--- src/rtl/cic_decimator.sv ---
// Third-order CIC (sinc^3) decimator for a 1-bit delta-sigma bitstream.
// Bits are accepted only when bit_valid is high. Every R-th accepted bit
// captures the third integrator; the comb chain runs on the following edge,
// and the result reaches the output holding register one edge after that.
// The first three decimated samples after reset are discarded while the
// comb delay line fills.
module cic_decimator #(
    parameter int LOG2R = 6,
    localparam int W = 3 * LOG2R + 2
) (
    input  logic                clock,
    input  logic                reset,
    input  logic                bit_i,
    input  logic                bit_valid,
    output logic signed [W-1:0] pcm_data,
    output logic                pcm_valid,
    input  logic                pcm_ready,
    output logic                overrun
);

    typedef enum logic {
        WARMUP,
        RUN
    } state_t;

    localparam logic signed [W-1:0] PLUS_ONE  = W'(1);
    localparam logic signed [W-1:0] MINUS_ONE = '1;

    logic signed [W-1:0] sample_s;
    logic signed [W-1:0] integ1_q, integ2_q, integ3_q;
    logic signed [W-1:0] integ1_d, integ2_d, integ3_d;
    logic [LOG2R-1:0]    dec_cnt_q;
    logic signed [W-1:0] capture_q;
    logic                dec_stb_q;
    logic signed [W-1:0] comb1_d, comb2_d, comb3_d;
    logic signed [W-1:0] dly1_q, dly2_q, dly3_q;
    logic signed [W-1:0] comb_out_q;
    logic                comb_vld_q;
    state_t              state_q;
    logic [1:0]          discard_q;
    logic signed [W-1:0] pcm_data_q;
    logic                pcm_valid_q;
    logic                overrun_q;

    assign sample_s = bit_i ? PLUS_ONE : MINUS_ONE;

    // Integrator chain next values; all sums wrap modulo 2^W.
    always_comb begin
        integ1_d = integ1_q + sample_s;
        integ2_d = integ2_q + integ1_d;
        integ3_d = integ3_q + integ2_d;
    end

    // Integrators advance only on accepted bits and hold during gaps.
    always_ff @(posedge clock) begin
        if (reset) begin
            integ1_q <= '0;
            integ2_q <= '0;
            integ3_q <= '0;
        end else if (bit_valid) begin
            integ1_q <= integ1_d;
            integ2_q <= integ2_d;
            integ3_q <= integ3_d;
        end
    end

    // Decimation counter; the accepted bit that wraps it captures integrator 3.
    always_ff @(posedge clock) begin
        if (reset) begin
            dec_cnt_q <= '0;
            capture_q <= '0;
            dec_stb_q <= 1'b0;
        end else begin
            dec_stb_q <= 1'b0;
            if (bit_valid) begin
                dec_cnt_q <= dec_cnt_q + 1'b1;
                if (dec_cnt_q == '1) begin
                    capture_q <= integ3_d;
                    dec_stb_q <= 1'b1;
                end
            end
        end
    end

    // Comb chain at the decimated rate, differential delay of one sample.
    always_comb begin
        comb1_d = capture_q - dly1_q;
        comb2_d = comb1_d - dly2_q;
        comb3_d = comb2_d - dly3_q;
    end

    // Comb delay registers and the registered comb result.
    always_ff @(posedge clock) begin
        if (reset) begin
            dly1_q     <= '0;
            dly2_q     <= '0;
            dly3_q     <= '0;
            comb_out_q <= '0;
            comb_vld_q <= 1'b0;
        end else begin
            comb_vld_q <= dec_stb_q;
            if (dec_stb_q) begin
                dly1_q     <= capture_q;
                dly2_q     <= comb1_d;
                dly3_q     <= comb2_d;
                comb_out_q <= comb3_d;
            end
        end
    end

    // Warm-up/run control with the output holding register and handshake.
    always_ff @(posedge clock) begin
        if (reset) begin
            state_q     <= WARMUP;
            discard_q   <= 2'd0;
            pcm_data_q  <= '0;
            pcm_valid_q <= 1'b0;
            overrun_q   <= 1'b0;
        end else begin
            if (pcm_valid_q && pcm_ready) begin
                pcm_valid_q <= 1'b0;
            end
            if (comb_vld_q) begin
                case (state_q)
                    WARMUP: begin
                        discard_q <= discard_q + 2'd1;
                        if (discard_q == 2'd2) begin
                            state_q <= RUN;
                        end
                    end
                    RUN: begin
                        pcm_data_q  <= comb_out_q;
                        pcm_valid_q <= 1'b1;
                        if (pcm_valid_q && !pcm_ready) begin
                            overrun_q <= 1'b1;
                        end
                    end
                    default: state_q <= WARMUP;
                endcase
            end
        end
    end

    assign pcm_data  = pcm_data_q;
    assign pcm_valid = pcm_valid_q;
    assign overrun   = overrun_q;

endmodule

--- config.mk ---
export PLATFORM = asap7
export DESIGN_NAME = cic_decimator
export DESIGN_NICKNAME = d
export VERILOG_FILES = /design/src/rtl/cic_decimator.sv
export SDC_FILE = /design/constraint.sdc
export NUM_CORES = 1
export LEC_CHECK = 0
export BUFFER_PORTS_ARGS = -buffer_cell BUFx2_ASAP7_75t_R
export CELL_PAD_IN_SITES_DETAIL_PLACEMENT = 0
export CELL_PAD_IN_SITES_GLOBAL_PLACEMENT = 1
export CORE_MARGIN = 1
export CORE_UTILIZATION = 51
export CORNER = WC
export CTS_CLUSTER_DIAMETER = 25
export CTS_CLUSTER_SIZE = 30
export DETAILED_ROUTE_END_ITERATION = 16
export HOLD_SLACK_MARGIN = 12.0
export MAX_ROUTING_LAYER = M5
export PLACE_DENSITY = 0.82
export RECOVER_POWER = 50
export SLEW_MARGIN = 20
export SYNTH_ARGS = -nofsm -noshare
export SYNTH_HDL_FRONTEND = slang
export SYNTH_SLANG_ARGS = --single-unit
--- constraint.sdc ---
# times in ps, capacitances in fF
create_clock -name clock -period 1775 [get_ports clock]
set_input_delay 443.75 -clock clock [delete_from_list [all_inputs] [get_ports clock]]
set_output_delay 443.75 -clock clock [all_outputs]
set_load 2 [all_outputs]
# ---- Word-level counts from Yosys, hierarchy flattened
# Index checks and enable logic that the tools add are counted.
dict set report op_classes {
  bitwise_logic 2
  muxes 7
  n_eq_ne 2
  add_sub_neg 8
  reduce_logical 8
}
# operator n
set op_table {}
lappend op_table {{$add A20 B20 Y20} 3}
lappend op_table {{$sub A20 B20 Y20} 3}
lappend op_table {{$mux W20} 1}
lappend op_table {{$add A6 B1 Y6 const B} 1}
lappend op_table {{$eq A6 B6 Y1 const B} 1}
lappend op_table {{$mux W1} 6}
lappend op_table {{$reduce_and A2 Y1} 3}
lappend op_table {{$reduce_and A3 Y1} 1}
lappend op_table {{$add A2 B1 Y2 const B} 1}
lappend op_table {{$eq A2 B2 Y1 const B} 1}
lappend op_table {{$logic_and A1 B1 Y1} 2}
lappend op_table {{$not A1 Y1} 2}
lappend op_table {{$reduce_or A2 Y1} 1}
lappend op_table {{$logic_not A1 Y1} 1}
dict set report totals {
  reg_bits 193
  out_inout_bits 22
  word_cells 43
}

# ---- Longest topological paths before layout
# Gate-level depths: netlist of the first run.
dict set report logic_depth {
  depth_word 4
  ltp_mapped 24
  mapped_depth_nobuf 23
}

# ---- Worst setup path before layout of the first run
# OpenSTA, ideal clock, no wires.
dict set report synth_path {
  kind {input -> register}
  start {in bit_i}
  end {reg capture_q[16]}
  path_slack_ps 268.7
  n_path_buf 1
  arrival_time_ps 1479.4
  setup_time_ps 26.9
  cell_stages 21
  required_ps 1748.1
  cell_sequence {FAx1 INVx1 FAx1 FAx1 FAx1 INVx1 FAx1 INVx1 AO21x1 AO22x1 AO22x1 AO22x1 OA211x2 AO221x1 AO221x1 OA211x2 OA21x2 XOR2x2 XNOR2x1 OA211x2 BUFx6f}
}
dict set report synth_via {
  elab_chain_len 4
}
# item line
set synth_lines {}
lappend synth_lines {{start: declaration} 13} ;# input logic bit_i,
lappend synth_lines {{$mux W20} 45} ;# assign sample_s = bit_i ? PLUS_ONE : MINUS_ONE;
lappend synth_lines {{$add A20 B20 Y20} 49} ;# integ1_d = integ1_q + sample_s;
lappend synth_lines {{$add A20 B20 Y20} 50} ;# integ2_d = integ2_q + integ1_d;
lappend synth_lines {{named net integ2_d[1]} 31} ;# logic signed [W-1:0] integ1_d, integ2_d, integ3_d;
lappend synth_lines {{$add A20 B20 Y20} 51} ;# integ3_d = integ3_q + integ2_d;
lappend synth_lines {{end signal: assignment} 78} ;# capture_q <= integ3_d;
lappend synth_lines {{end: declaration} 33} ;# logic signed [W-1:0] capture_q;
# The timed path passes the listed nets, and every way through them passes these cells.
# A chain may end at the register's enable or synchronous reset.

# ---- Final worst setup path of the first run
dict set report layout_path {
  start {in bit_i}
  end {reg capture_q[16]}
}
dict set report layout_via {
  elab_chain_len 4
}
# item line
set layout_lines {}
lappend layout_lines {{$mux W20} 45}
lappend layout_lines {{$add A20 B20 Y20} 49}
lappend layout_lines {{named net integ1_d[1]} 31}
lappend layout_lines {{$add A20 B20 Y20} 50}
lappend layout_lines {{named net integ2_d[1]} 31}
lappend layout_lines {{$add A20 B20 Y20} 51}
# The timed path passes the listed nets, and every way through them passes these cells.

==> results of run 1 <==
path summary, 6_finish.rpt:
kind / from / to / slack [ps] / cells past startpoint
hold reg to reg: discard_q[1] / state_q / 99 / 2
setup reg to reg: integ1_q[0] / capture_q[16] / 479 / 20
hold / removal: discard_q[1] / state_q / 99 / 2
setup / recovery: bit_i / capture_q[16] / 245 / 21
cells in the mapped netlist, types with 12 or more instances:
cell,n
AO22x1,17
OR3x1,52
AND2x2,114
AOI21x1,28
OA21x2,58
BUFx2,220
AO21x1,87
OA211x2,154
DFFHQNx1,193
AO221x1,19
AO31x2,13
OR4x1,29
INVx1,162
NOR2x1,39
NAND2x1,202
MAJx2,51
XOR2x2,42
AND3x1,48
OR2x2,50
OAI21x1,19
AND4x1,33
FAx1,13
NAND3x1,15
XNOR2x2,122
OR5x1,12
cells by family (layout without fill, tap and decap cells):
| logic type | count (synthesis) | count (layout) | synth area share, % |
|---|---|---|---|
| simple gates | 611 | 611 | 24.6 |
| compound gates | 464 | 464 | 24.8 |
| buf+inv | 390 | 235 | 10.4 |
| flops | 193 | 193 | 24.4 |
| xor+xnor | 168 | 168 | 11.7 |
| fa+ha+maj | 64 | 64 | 4.05 |
cell type report:
type / count / area [sq um]
multi-input combinational: 1307 / 150
inverter: 163 / 7.16
clock inverter: 6 / 1.08
fill: 2288 / 219
timing repair buffer: 41 / 3.81
tap: 156 / 4.55
sequential: 193 / 56.3
clock buffer: 25 / 5.03
stage by stage:
step	setup WS (ps)	hold WS (ps)	utilization [%]
3_3_place_gp	136	93.9	49.5
5_1_grt	218	103	51.1
4_1_cts	265	96.5	50.9
2_1_floorplan	269	90.8	-
3_5_place_dp	130	98.9	49.6
6_report	245	98.8	51.1
power breakdown:
part / leakage, nW / switching, mW / internal (mW)
clock: 115 / 0.0396 / 0.0480
combinational: 2570 / 0.0716 / 0.0922
sequential: 504 / 0.0112 / 0.114
total: 3190 / 0.122 / 0.254
metal layers:
layer / GRT usage [%] / routed length, microns / vias to the layer above
M2: 19.5 / 1580 / 8188
M4: 1.82 / 154 / 52
M6: - / 0 / 0
M3: 17.5 / 1900 / 374
M1: - / - / 6075
M7: - / 0 / -
M5: 2.09 / 63 / 0
state kept, by name, indices dropped and copies added, names as in the netlist:
signal	flops
overrun	1
dly3_q	20
capture_q	20
dly1_q	20
pcm_data	20
integ1_q	20
integ3_q	20
comb_out_q	20
dec_cnt_q	6
dec_stb_q	1
pcm_valid	1
dly2_q	20
discard_q	2
integ2_q	20
state_q	1
comb_vld_q	1
tightest hold or removal path, stage by stage (launching register included):
cell and delay, ps:
DFFHQNx1 82, OR3x1 31, AOI21x1 14
==> reports/results.ini, run 1 <==
[final_layout]
final_cells = 1891
layout-drive-gt1-share_pct = 41.3
area_growth_pct = -1.04
final_common_cell = NAND2x1
layout_common_cells = 202 x NAND2x1, 192 x DFFHQNx1, 161 x INVx1
antenna_cells = 0
layout.nets = 1741
fin_area_sq_um = 228

[power]
finalPower_uw = 379
p_leak_nw = 3190
power_density_nw_per_um2 = 1660
peakVddDrop_mv = 0.772

[run_status]
violations = capacitance limit, slew limit
status = complete, but fails checks

[critical_path]
startpoint_type = primary input
crit_path_frequent_cell = FAx1
path_buf_inv = 4
path_cells = BUFx2, FAx1, INVx1, FAx1, FAx1, FAx1, INVx1, FAx1, INVx1, AO21x1, AO22x1, AO22x1, AO22x1, OA211x2, AO221x1, AO221x1, OA211x2, OA21x2, XOR2x2, XNOR2x1, OA211x2
worst_ep_arrival_time_ps = 1633
critPathMaxFanout = 24
critPathTopFamily = compound AO/OA/AOI/OAI gates
critPathRequiredTime_ps = 1878
critPathSlowestCell = FAx1
worstSetupPathType = primary input to flip-flop
setup.worst_path.end_class = flip-flop
max_stage_delay_ps = 133

[logic_synthesis]
yosysWarnings = 1
ys_top_cells_by_area = DFFHQNx1 24%, XNOR2x2 8.5%, OA211x2 7.8%
synthesis.area_sq_um = 231
syn-mean-instance-area_sq_um = 0.122
synth_ff_type = DFFHQNx1
synth_fp_nets = 1908
synth_async_sr_flop_share_pct = 0
netlist.area_leader.share_pct = 24.4
synth.distinct_cells = 47
yosysSeqAreaShare_pct = 24.4
netlist_instances = 1890
ys_seq_elements = 193
synth_top_area_cell = DFFHQNx1

[cts]
clkTransAtPathRegs_ps = 28
cts_tree = done
cts_buffers = 17
clock-sinks = 193
htree_levels = 4
ctsHoldBuffers = 0
cts_root_buffer = BUFx4
cts_setup_buffers = 0
clock_path_buffers = 2
clock_latency_ps = 137
ctsResizeCount = 0

[global_route]
grt.total_usage_pct = 11.0
grt-ovfl-total = 0
grt_max_degree = 86
grt_pass1_wl_microns = 6120
grt_pass1_vias = 13400

[placed_design]
port_buffers = 26
place_hpwl_microns = 2700
gp_congestion = 0.604
dpl.cell_count = 1857
place_area_sq_um = 221

[timing]
fin_crit_ps = 1530
rsz0062_at_grt = false
slew_headroom_pct = -141
setup_viol = 0
tightest_slew_ps = 770
hold_viol_final = 0
fmax_mhz = 653
timing.final.crit_share_pct = 86.2
finalSetupTns_ps = 0
slew_viol_final = 84
skew_ps = 10.5

[detailed_routing]
post_drt_wl_per_cell_microns = 1.95
ant_nets = 0
viasPerCell = 7.77
route.detailed.drc = 0
wl_microns = 3690
drtIter0Drc = 307
drt_pre_antenna_iters = 4
via_count = 14700

[die]
dieArea_sq_um = 541
core_area_sq_um = 447
die_w_microns = 23.3
initial_utilization_pct = 51.6
die_h_microns = 23.3
io_pins = 27
rows = 78

[flow_run]
drv_cap = 1

[hold_path]
hold_class = flip-flop to flip-flop

Note: power is estimated with default switching activity, not from simulation.
==> run 2, diff against run 1 <==
==> constraint.sdc (replaced) <==
# times in ps, capacitances in fF
create_clock -name clock -period 1530 [get_ports clock]
set_input_delay 382.5 -clock clock [delete_from_list [all_inputs] [get_ports clock]]
set_output_delay 382.5 -clock clock [all_outputs]
set_load 2 [all_outputs]
==> reports/results.ini, run 2 (synthesized netlist as in run 1, its figures left out) <==
[run_status]
status = complete, but fails checks  ; unchanged
violations = capacitance limit, slew limit  ; unchanged

[timing]
slew_headroom_pct = -134  ; was -141%
slew_viol_final = 227  ; was 84
fin_crit_ps = 1438
fin_worst_hold_slack_ps = 96.0  ; was 98.8 ps
setup_viol = 0  ; unchanged
tightest_slew_ps = 750  ; was 770 ps
skew_ps = 9.95  ; was 10.5 ps
hold_viol_final = 0  ; unchanged
timing.final.crit_share_pct = 94.0
fmax_mhz = 695
rsz0062_at_grt = false  ; unchanged

[final_layout]
layout-drive-gt1-share_pct = 41.1  ; was 41.3%
antenna_cells = 0  ; unchanged
area_growth_pct = -1.21  ; was -1.04%
layout.nets = 1738  ; was 1741
final_common_cell = NAND2x1  ; unchanged
layout_common_cells = 202 x NAND2x1, 192 x DFFHQNx1, 162 x INVx1  ; was 202 x NAND2x1, 192 x DFFHQNx1, 161 x INVx1
final_util_pct = 51.0  ; was 51.1%

[placed_design]
port_buffers = 26  ; unchanged
place_hpwl_microns = 2700  ; about the same
gp_congestion = 0.598  ; was 0.604

[cts]
cts_buffers = 17  ; unchanged
htree_levels = 4  ; unchanged
clock_latency_ps = 139  ; was 137 ps
clock_path_buffers = 2  ; unchanged
clock-sinks = 193  ; unchanged
cts_tree = done  ; unchanged
clkTransAtPathRegs_ps = 30  ; was 28 ps
cts_setup_buffers = 0  ; unchanged
cts_root_buffer = BUFx4  ; unchanged
ctsHoldBuffers = 0  ; unchanged
ctsResizeCount = 0  ; unchanged

[die]
die_h_microns = 23.3  ; unchanged
core_area_sq_um = 447  ; unchanged
die_w_microns = 23.3  ; unchanged
io_pins = 27  ; unchanged
initial_utilization_pct = 51.6  ; unchanged
dieArea_sq_um = 541  ; unchanged
rows = 78  ; unchanged

[hold_path]
hold_class = flip-flop to flip-flop  ; unchanged

[global_route]
grt.total_usage_pct = 11.0  ; about the same
grt-ovfl-total = 0  ; unchanged
grt_pass1_wl_microns = 6110  ; was 6120 microns
grt_max_degree = 96  ; was 86
grt_pass1_vias = 13400  ; about the same

[detailed_routing]
ant_nets = 0  ; unchanged
drtIter0Drc = 350  ; was 307
viasPerCell = 7.75  ; was 7.77
wl_microns = 3700  ; was 3690 microns
route.detailed.drc = 0  ; unchanged
post_drt_wl_per_cell_microns = 1.96  ; was 1.95 microns
drt_pre_antenna_iters = 4  ; unchanged
via_count = 14600  ; was 14700

[critical_path]
setup.worst_path.end_class = flip-flop  ; unchanged
worstSetupPathType = primary input to flip-flop  ; unchanged
worst_ep_arrival_time_ps = 1542  ; was 1633 ps
critPathMaxFanout = 52  ; was 24
startpoint_type = primary input  ; unchanged
critPathRequiredTime_ps = 1633  ; was 1878 ps

[power]
power_density_nw_per_um2 = 1900  ; was 1660 nW/um^2
p_leak_nw = 3150  ; was 3190 nW
finalPower_uw = 432  ; was 379 uW
peakVddDrop_mv = 0.789  ; was 0.772 mV

[flow_run]
drv_cap = 1  ; unchanged

## run 2: changes by cell type in the layout (fill, tap and decap cells not counted), moves of 2 or more
cell / previous run / this run
BUFx4f: 4 / 0
BUFx24: 3 / 0
INVx3: 1 / 4
CKINVDCx8: 0 / 2
INVx5: 1 / 3
INVx6: 2 / 0
## run 2: stage by stage
stage          cells  setup TNS (ps)  setup slack, ps  area [sq um]
2_1_floorplan   1890               0             85.0           231
3_3_place_gp    1855               0             10.9           221
3_5_place_dp    1857           -2.30            -2.30           222
4_1_cts         1889               0              141           228
5_1_grt         1889               0             73.7           228
6_report        1889               0             91.6           228
## run 2: report_power, final
group,switching [mW],leakage (nW),internal [mW],total [mW]
sequential,0.0129,504,0.132,0.145
combinational,0.0824,2550,0.107,0.192
clock,0.0493,102,0.0451,0.0945
## run 2: path summary, 6_finish.rpt
check              startpoint       endpoint  slack [ps]  cells past startpoint
setup reg to reg  integ1_q[0]  capture_q[16]         253                     20
hold / removal        state_q        state_q          96                      1
setup / recovery        bit_i  capture_q[16]          92                     19
hold reg to reg       state_q        state_q          96                      1
## run 2: final cells by class
class / count / area [sq um]
multi-input cells: 1307 / 150
well taps: 156 / 4.55
flip-flops and latches: 193 / 56.3
clock inverters: 13 / 2.58
repair buffers: 38 / 3.18
inverters: 163 / 7.14
clock buffers: 19 / 3.78
fillers: 2288 / 219
## run 2: routing by layer
| layer | GRT usage, % | share of wire [%] | wire length [microns] | up-vias |
|---|---|---|---|---|
| M1 | - | - | - | 6069 |
| M2 | 19.3 | 42 | 1560 | 8106 |
| M3 | 17.7 | 52 | 1900 | 420 |
| M4 | 1.98 | 4.8 | 177 | 48 |
| M5 | 1.89 | 1.6 | 58 | 0 |
| M6 | - | 0 | 0 | 0 |
| M7 | - | 0 | 0 | - |
## run 2: worst max-delay path, cell delays in order
cell and delay (ps):
BUFx2 29, BUFx2 147, INVx2 92, OR3x1 85, NAND2x1 44, XNOR2x2 51
AO221x1 72, AO211x2 75, AND2x2 36, XNOR2x2 67, OA211x2 63, OA211x2 49
AO221x1 51, AO221x1 47, OA211x2 60, OA21x2 40, XOR2x2 58, XNOR2x1 34
OA211x2 44
==> run 3, diff against run 2 <==
--- a/config.mk
+++ b/config.mk
@@ -5,6 +5,7 @@
 export SDC_FILE = /design/constraint.sdc
 export NUM_CORES = 1
 export LEC_CHECK = 0
+export ABC_AREA = 1
 export BUFFER_PORTS_ARGS = -buffer_cell BUFx2_ASAP7_75t_R
 export CELL_PAD_IN_SITES_DETAIL_PLACEMENT = 0
 export CELL_PAD_IN_SITES_GLOBAL_PLACEMENT = 1
@@ -16,7 +17,7 @@
 export DETAILED_ROUTE_END_ITERATION = 16
 export HOLD_SLACK_MARGIN = 12.0
 export MAX_ROUTING_LAYER = M5
-export PLACE_DENSITY = 0.82
+export PLACE_DENSITY = 0.83
 export RECOVER_POWER = 50
 export SLEW_MARGIN = 20
 export SYNTH_ARGS = -nofsm -noshare
==> reports/results.ini, run 3 <==
[die]
die_h_microns = 24.3  ; was 23.3 microns
initial_utilization_pct = 51.5  ; was 51.6%
io_pins = 27  ; unchanged
die_w_microns = 24.3  ; was 23.3 microns
dieArea_sq_um = 591  ; was 541 sq um
core_area_sq_um = 493  ; was 447 sq um
rows = 82  ; was 78

[global_route]
grt_pass1_wl_microns = 7180  ; was 6110 microns
grt_use_m2_pct = 20.4  ; was 19.3%
top_usage_layer = M2  ; unchanged
grt-ovfl-total = 0  ; unchanged
grt_util_m4_pct = 1.66  ; was 1.98%
grt_pass1_vias = 15800  ; was 13400
grt.total_usage_pct = 11.9  ; was 11.0%
grt_use_m3_pct = 20.0  ; was 17.7%
grt_max_degree = 84  ; was 96

[cts]
ctsResizeCount = 0  ; unchanged
clock_path_buffers = 2  ; unchanged
clock_latency_ps = 121  ; was 139 ps
ctsHoldBuffers = 0  ; unchanged
clkTransAtPathRegs_ps = 22  ; was 30 ps
htree_levels = 4  ; unchanged
cts_root_buffer = BUFx8  ; was BUFx4
cts_setup_buffers = 0  ; unchanged
cts_tree = done  ; unchanged
cts_buffers = 17  ; unchanged
clock-sinks = 193  ; unchanged

[detailed_routing]
route.detailed.drc = 0  ; unchanged
ant_nets = 0  ; unchanged
drtIter0Drc = 216  ; was 350
viasPerCell = 6.96  ; was 7.75
post_drt_wl_per_cell_microns = 1.76  ; was 1.96 microns
via_count = 16500  ; was 14600
drt_pre_antenna_iters = 3  ; was 4
wl_microns = 4200  ; was 3700 microns

[run_status]
violations = slew limit  ; was capacitance limit, slew limit
status = complete, but fails checks  ; unchanged

[power]
peakVddDrop_mv = 0.800  ; was 0.789 mV
power_density_nw_per_um2 = 1960  ; was 1900 nW/um^2
p_leak_nw = 3490  ; was 3150 nW

[critical_path]
worstSetupPathType = primary input to flip-flop  ; unchanged
path_cells = BUFx2, BUFx2, XNOR2x2, NOR2x1, AOI21x1, OAI21x1, AOI21x1, NAND2x1, AOI21x1, NOR2x1, NAND2x2, OAI21x1, INVx1, NAND3x1, INVx1, NOR2x1, NAND2x1, AOI21x1, AOI21x1, AO21x1, XOR2x2, OAI21x1  ; was BUFx2, BUFx2, INVx2, OR3x1, NAND2x1, XNOR2x2, AO221x1, AO211x2, AND2x2, XNOR2x2, OA211x2, OA211x2, AO221x1, AO221x1, OA211x2, OA21x2, XOR2x2, XNOR2x1, OA211x2
critPathMaxFanout = 30  ; was 52
startpoint_type = primary input  ; unchanged
critPathTopFamily = compound AO/OA/AOI/OAI gates  ; unchanged
r2r_start = integ1_q[0]  ; unchanged
max_stage_delay_ps = 120  ; was 147 ps
ff2ff_setup_slack_ps = 431  ; was 253 ps
critPathSlowestCell = BUFx2  ; unchanged
worst_ep_arrival_time_ps = 1356  ; was 1542 ps
path_buf_inv = 4  ; was 3
critPathRequiredTime_ps = 1609  ; was 1633 ps
crit_path_frequent_cell = AOI21x1  ; was OA211x2
worstRegToRegCells = 22  ; was 20
setup.worst_path.end_class = flip-flop  ; unchanged
rr_endpoint = capture_q[18]  ; was capture_q[16]

[logic_synthesis]
yosysSeqAreaShare_pct = 22.2  ; was 24.4%
synth_async_sr_flop_share_pct = 0  ; unchanged
netlist_instances = 2249  ; was 1890
yosysWarnings = 1  ; unchanged
synth_fp_nets = 2267  ; was 1908
synth_ff_type = DFFHQNx1  ; unchanged
ys_seq_elements = 193  ; unchanged
synth.most_common_cell = INVx1  ; was BUFx2
synthesis.area_sq_um = 254  ; was 231 sq um
synth_top_area_cell = DFFHQNx1  ; unchanged
syn-mean-instance-area_sq_um = 0.113  ; was 0.122 sq um
ys_top_cells_by_area = DFFHQNx1 22%, AOI21x1 11%, NAND2x1 9.9%  ; was DFFHQNx1 24%, XNOR2x2 8.5%, OA211x2 7.8%
netlist.area_leader.share_pct = 22.2  ; was 24.4%
synth.distinct_cells = 31  ; was 47
ys_top_cells_by_count = 384 x INVx1, 287 x NAND2x1, 250 x AOI21x1, 207 x OAI21x1, 193 x DFFHQNx1  ; was 220 x BUFx2, 202 x NAND2x1, 193 x DFFHQNx1, 162 x INVx1, 154 x OA211x2

[placed_design]
gp_congestion = 0.602  ; was 0.598
dp_slack_ps = 150  ; was -2.30 ps
port_buffers = 26  ; unchanged
place_hpwl_microns = 3330  ; was 2700 microns

[final_layout]
layout-drive-gt1-share_pct = 22.8  ; was 41.1%
n_fill_cell = 2584  ; was 2288
layout.nets = 2221  ; was 1738
final_common_cell = INVx1  ; was NAND2x1
area_growth_pct = 3.58  ; was -1.21%
layout_common_cells = 383 x INVx1, 287 x NAND2x1, 250 x AOI21x1  ; was 202 x NAND2x1, 192 x DFFHQNx1, 162 x INVx1
antenna_cells = 0  ; unchanged

[timing]
fmax_mhz = 784  ; was 695 MHz
finalSetupTns_ps = 0  ; unchanged
hold_viol_final = 0  ; unchanged
slew_headroom_pct = -65.1  ; was -134%
tightest_slew_ps = 528  ; was 750 ps
timing.final.ws_setup_ps = 254  ; was 91.6 ps
timing.final.crit_share_pct = 83.4  ; was 94.0%
skew_ps = 11.9  ; was 9.95 ps
rsz0062_at_grt = false  ; unchanged
fin_worst_hold_slack_ps = 75.7  ; was 96.0 ps
slew_viol_final = 198  ; was 227
fin_crit_ps = 1276  ; was 1438 ps
setup_viol = 0  ; unchanged

[hold_path]
hold_class = flip-flop to flip-flop  ; unchanged
hold_depth = 1  ; unchanged
hold_path_end = comb_out_q[3]  ; was state_q
min_from = comb_out_q[3]  ; was state_q

[flow_run]
drv_cap = 0  ; was 1

==> run 3: cell types whose count changed after synthesis, moves of 115 or more <==
| cell | previous run | this run |
|---|---|---|
| AOI21x1 | 28 | 250 |
| BUFx2 | 220 | 98 |
| INVx1 | 162 | 384 |
| NOR2x1 | 39 | 183 |
| OA211x2 | 154 | 39 |
| OA21x2 | 58 | 186 |
| OAI21x1 | 19 | 207 |
==> run 3: layer usage <==
layer	share of wire [%]	wire length, microns
M4	3.5	147
M3	54	2250
M7	0	0
M2	42	1740
M5	1.3	54
M6	0	0
==> run 3: through the flow <==
stage / instances / util (%) / total power [mW] / instance area (sq um)
6_report: 2379 / 53.3 / 0.516 / 263
5_1_grt: 2379 / 53.3 / 0.537 / 263
4_1_cts: 2375 / 53.3 / 0.519 / 263
3_5_place_dp: 2344 / 51.5 / 0.392 / 254
3_3_place_gp: 2342 / 51.4 / 0.389 / 253
2_1_floorplan: 2249 / - / 0.372 / 254
==> run 3: final cells by class <==
cell class	instances	area, sq um	area share, %
inverter	391	17.2	6.55
multi-input combinational	1561	172	65.6
clock buffer	22	6.39	2.43
clock inverter	9	2.61	0.993
sequential	193	56.3	21.4
timing repair buffer	39	3.08	1.17
tap	164	4.78	1.82
==> run 3: kinds of logic after synthesis <==
| group | count (synthesis) | share of synthesized area (%) |
|---|---|---|
| compound gates | 793 | 35.0 |
| xor+xnor | 129 | 8.16 |
| fa+ha+maj | 22 | 1.51 |
| buf+inv | 495 | 9.85 |
| flops | 193 | 22.2 |
| simple gates | 617 | 23.3 |
==> run 3: power breakdown <==
| group | switching [mW] | internal [mW] |
|---|---|---|
| Clock | 0.0542 | 0.0740 |
| Combinational | 0.149 | 0.0954 |
| Sequential | 0.00963 | 0.130 |
| Total | 0.213 | 0.300 |
==> run 3: worst max-delay path by stage <==
stage                     start  cells after the start  slack [ps]            end
after floorplan           bit_i                     24         344   integ3_q[17]
after global placement    bit_i                     23         168  capture_q[17]
after detailed placement  bit_i                     22         150  capture_q[17]
after CTS                 bit_i                     22         267  capture_q[17]
after global routing      bit_i                     22         221  capture_q[17]
final                     bit_i                     22         254  capture_q[17]
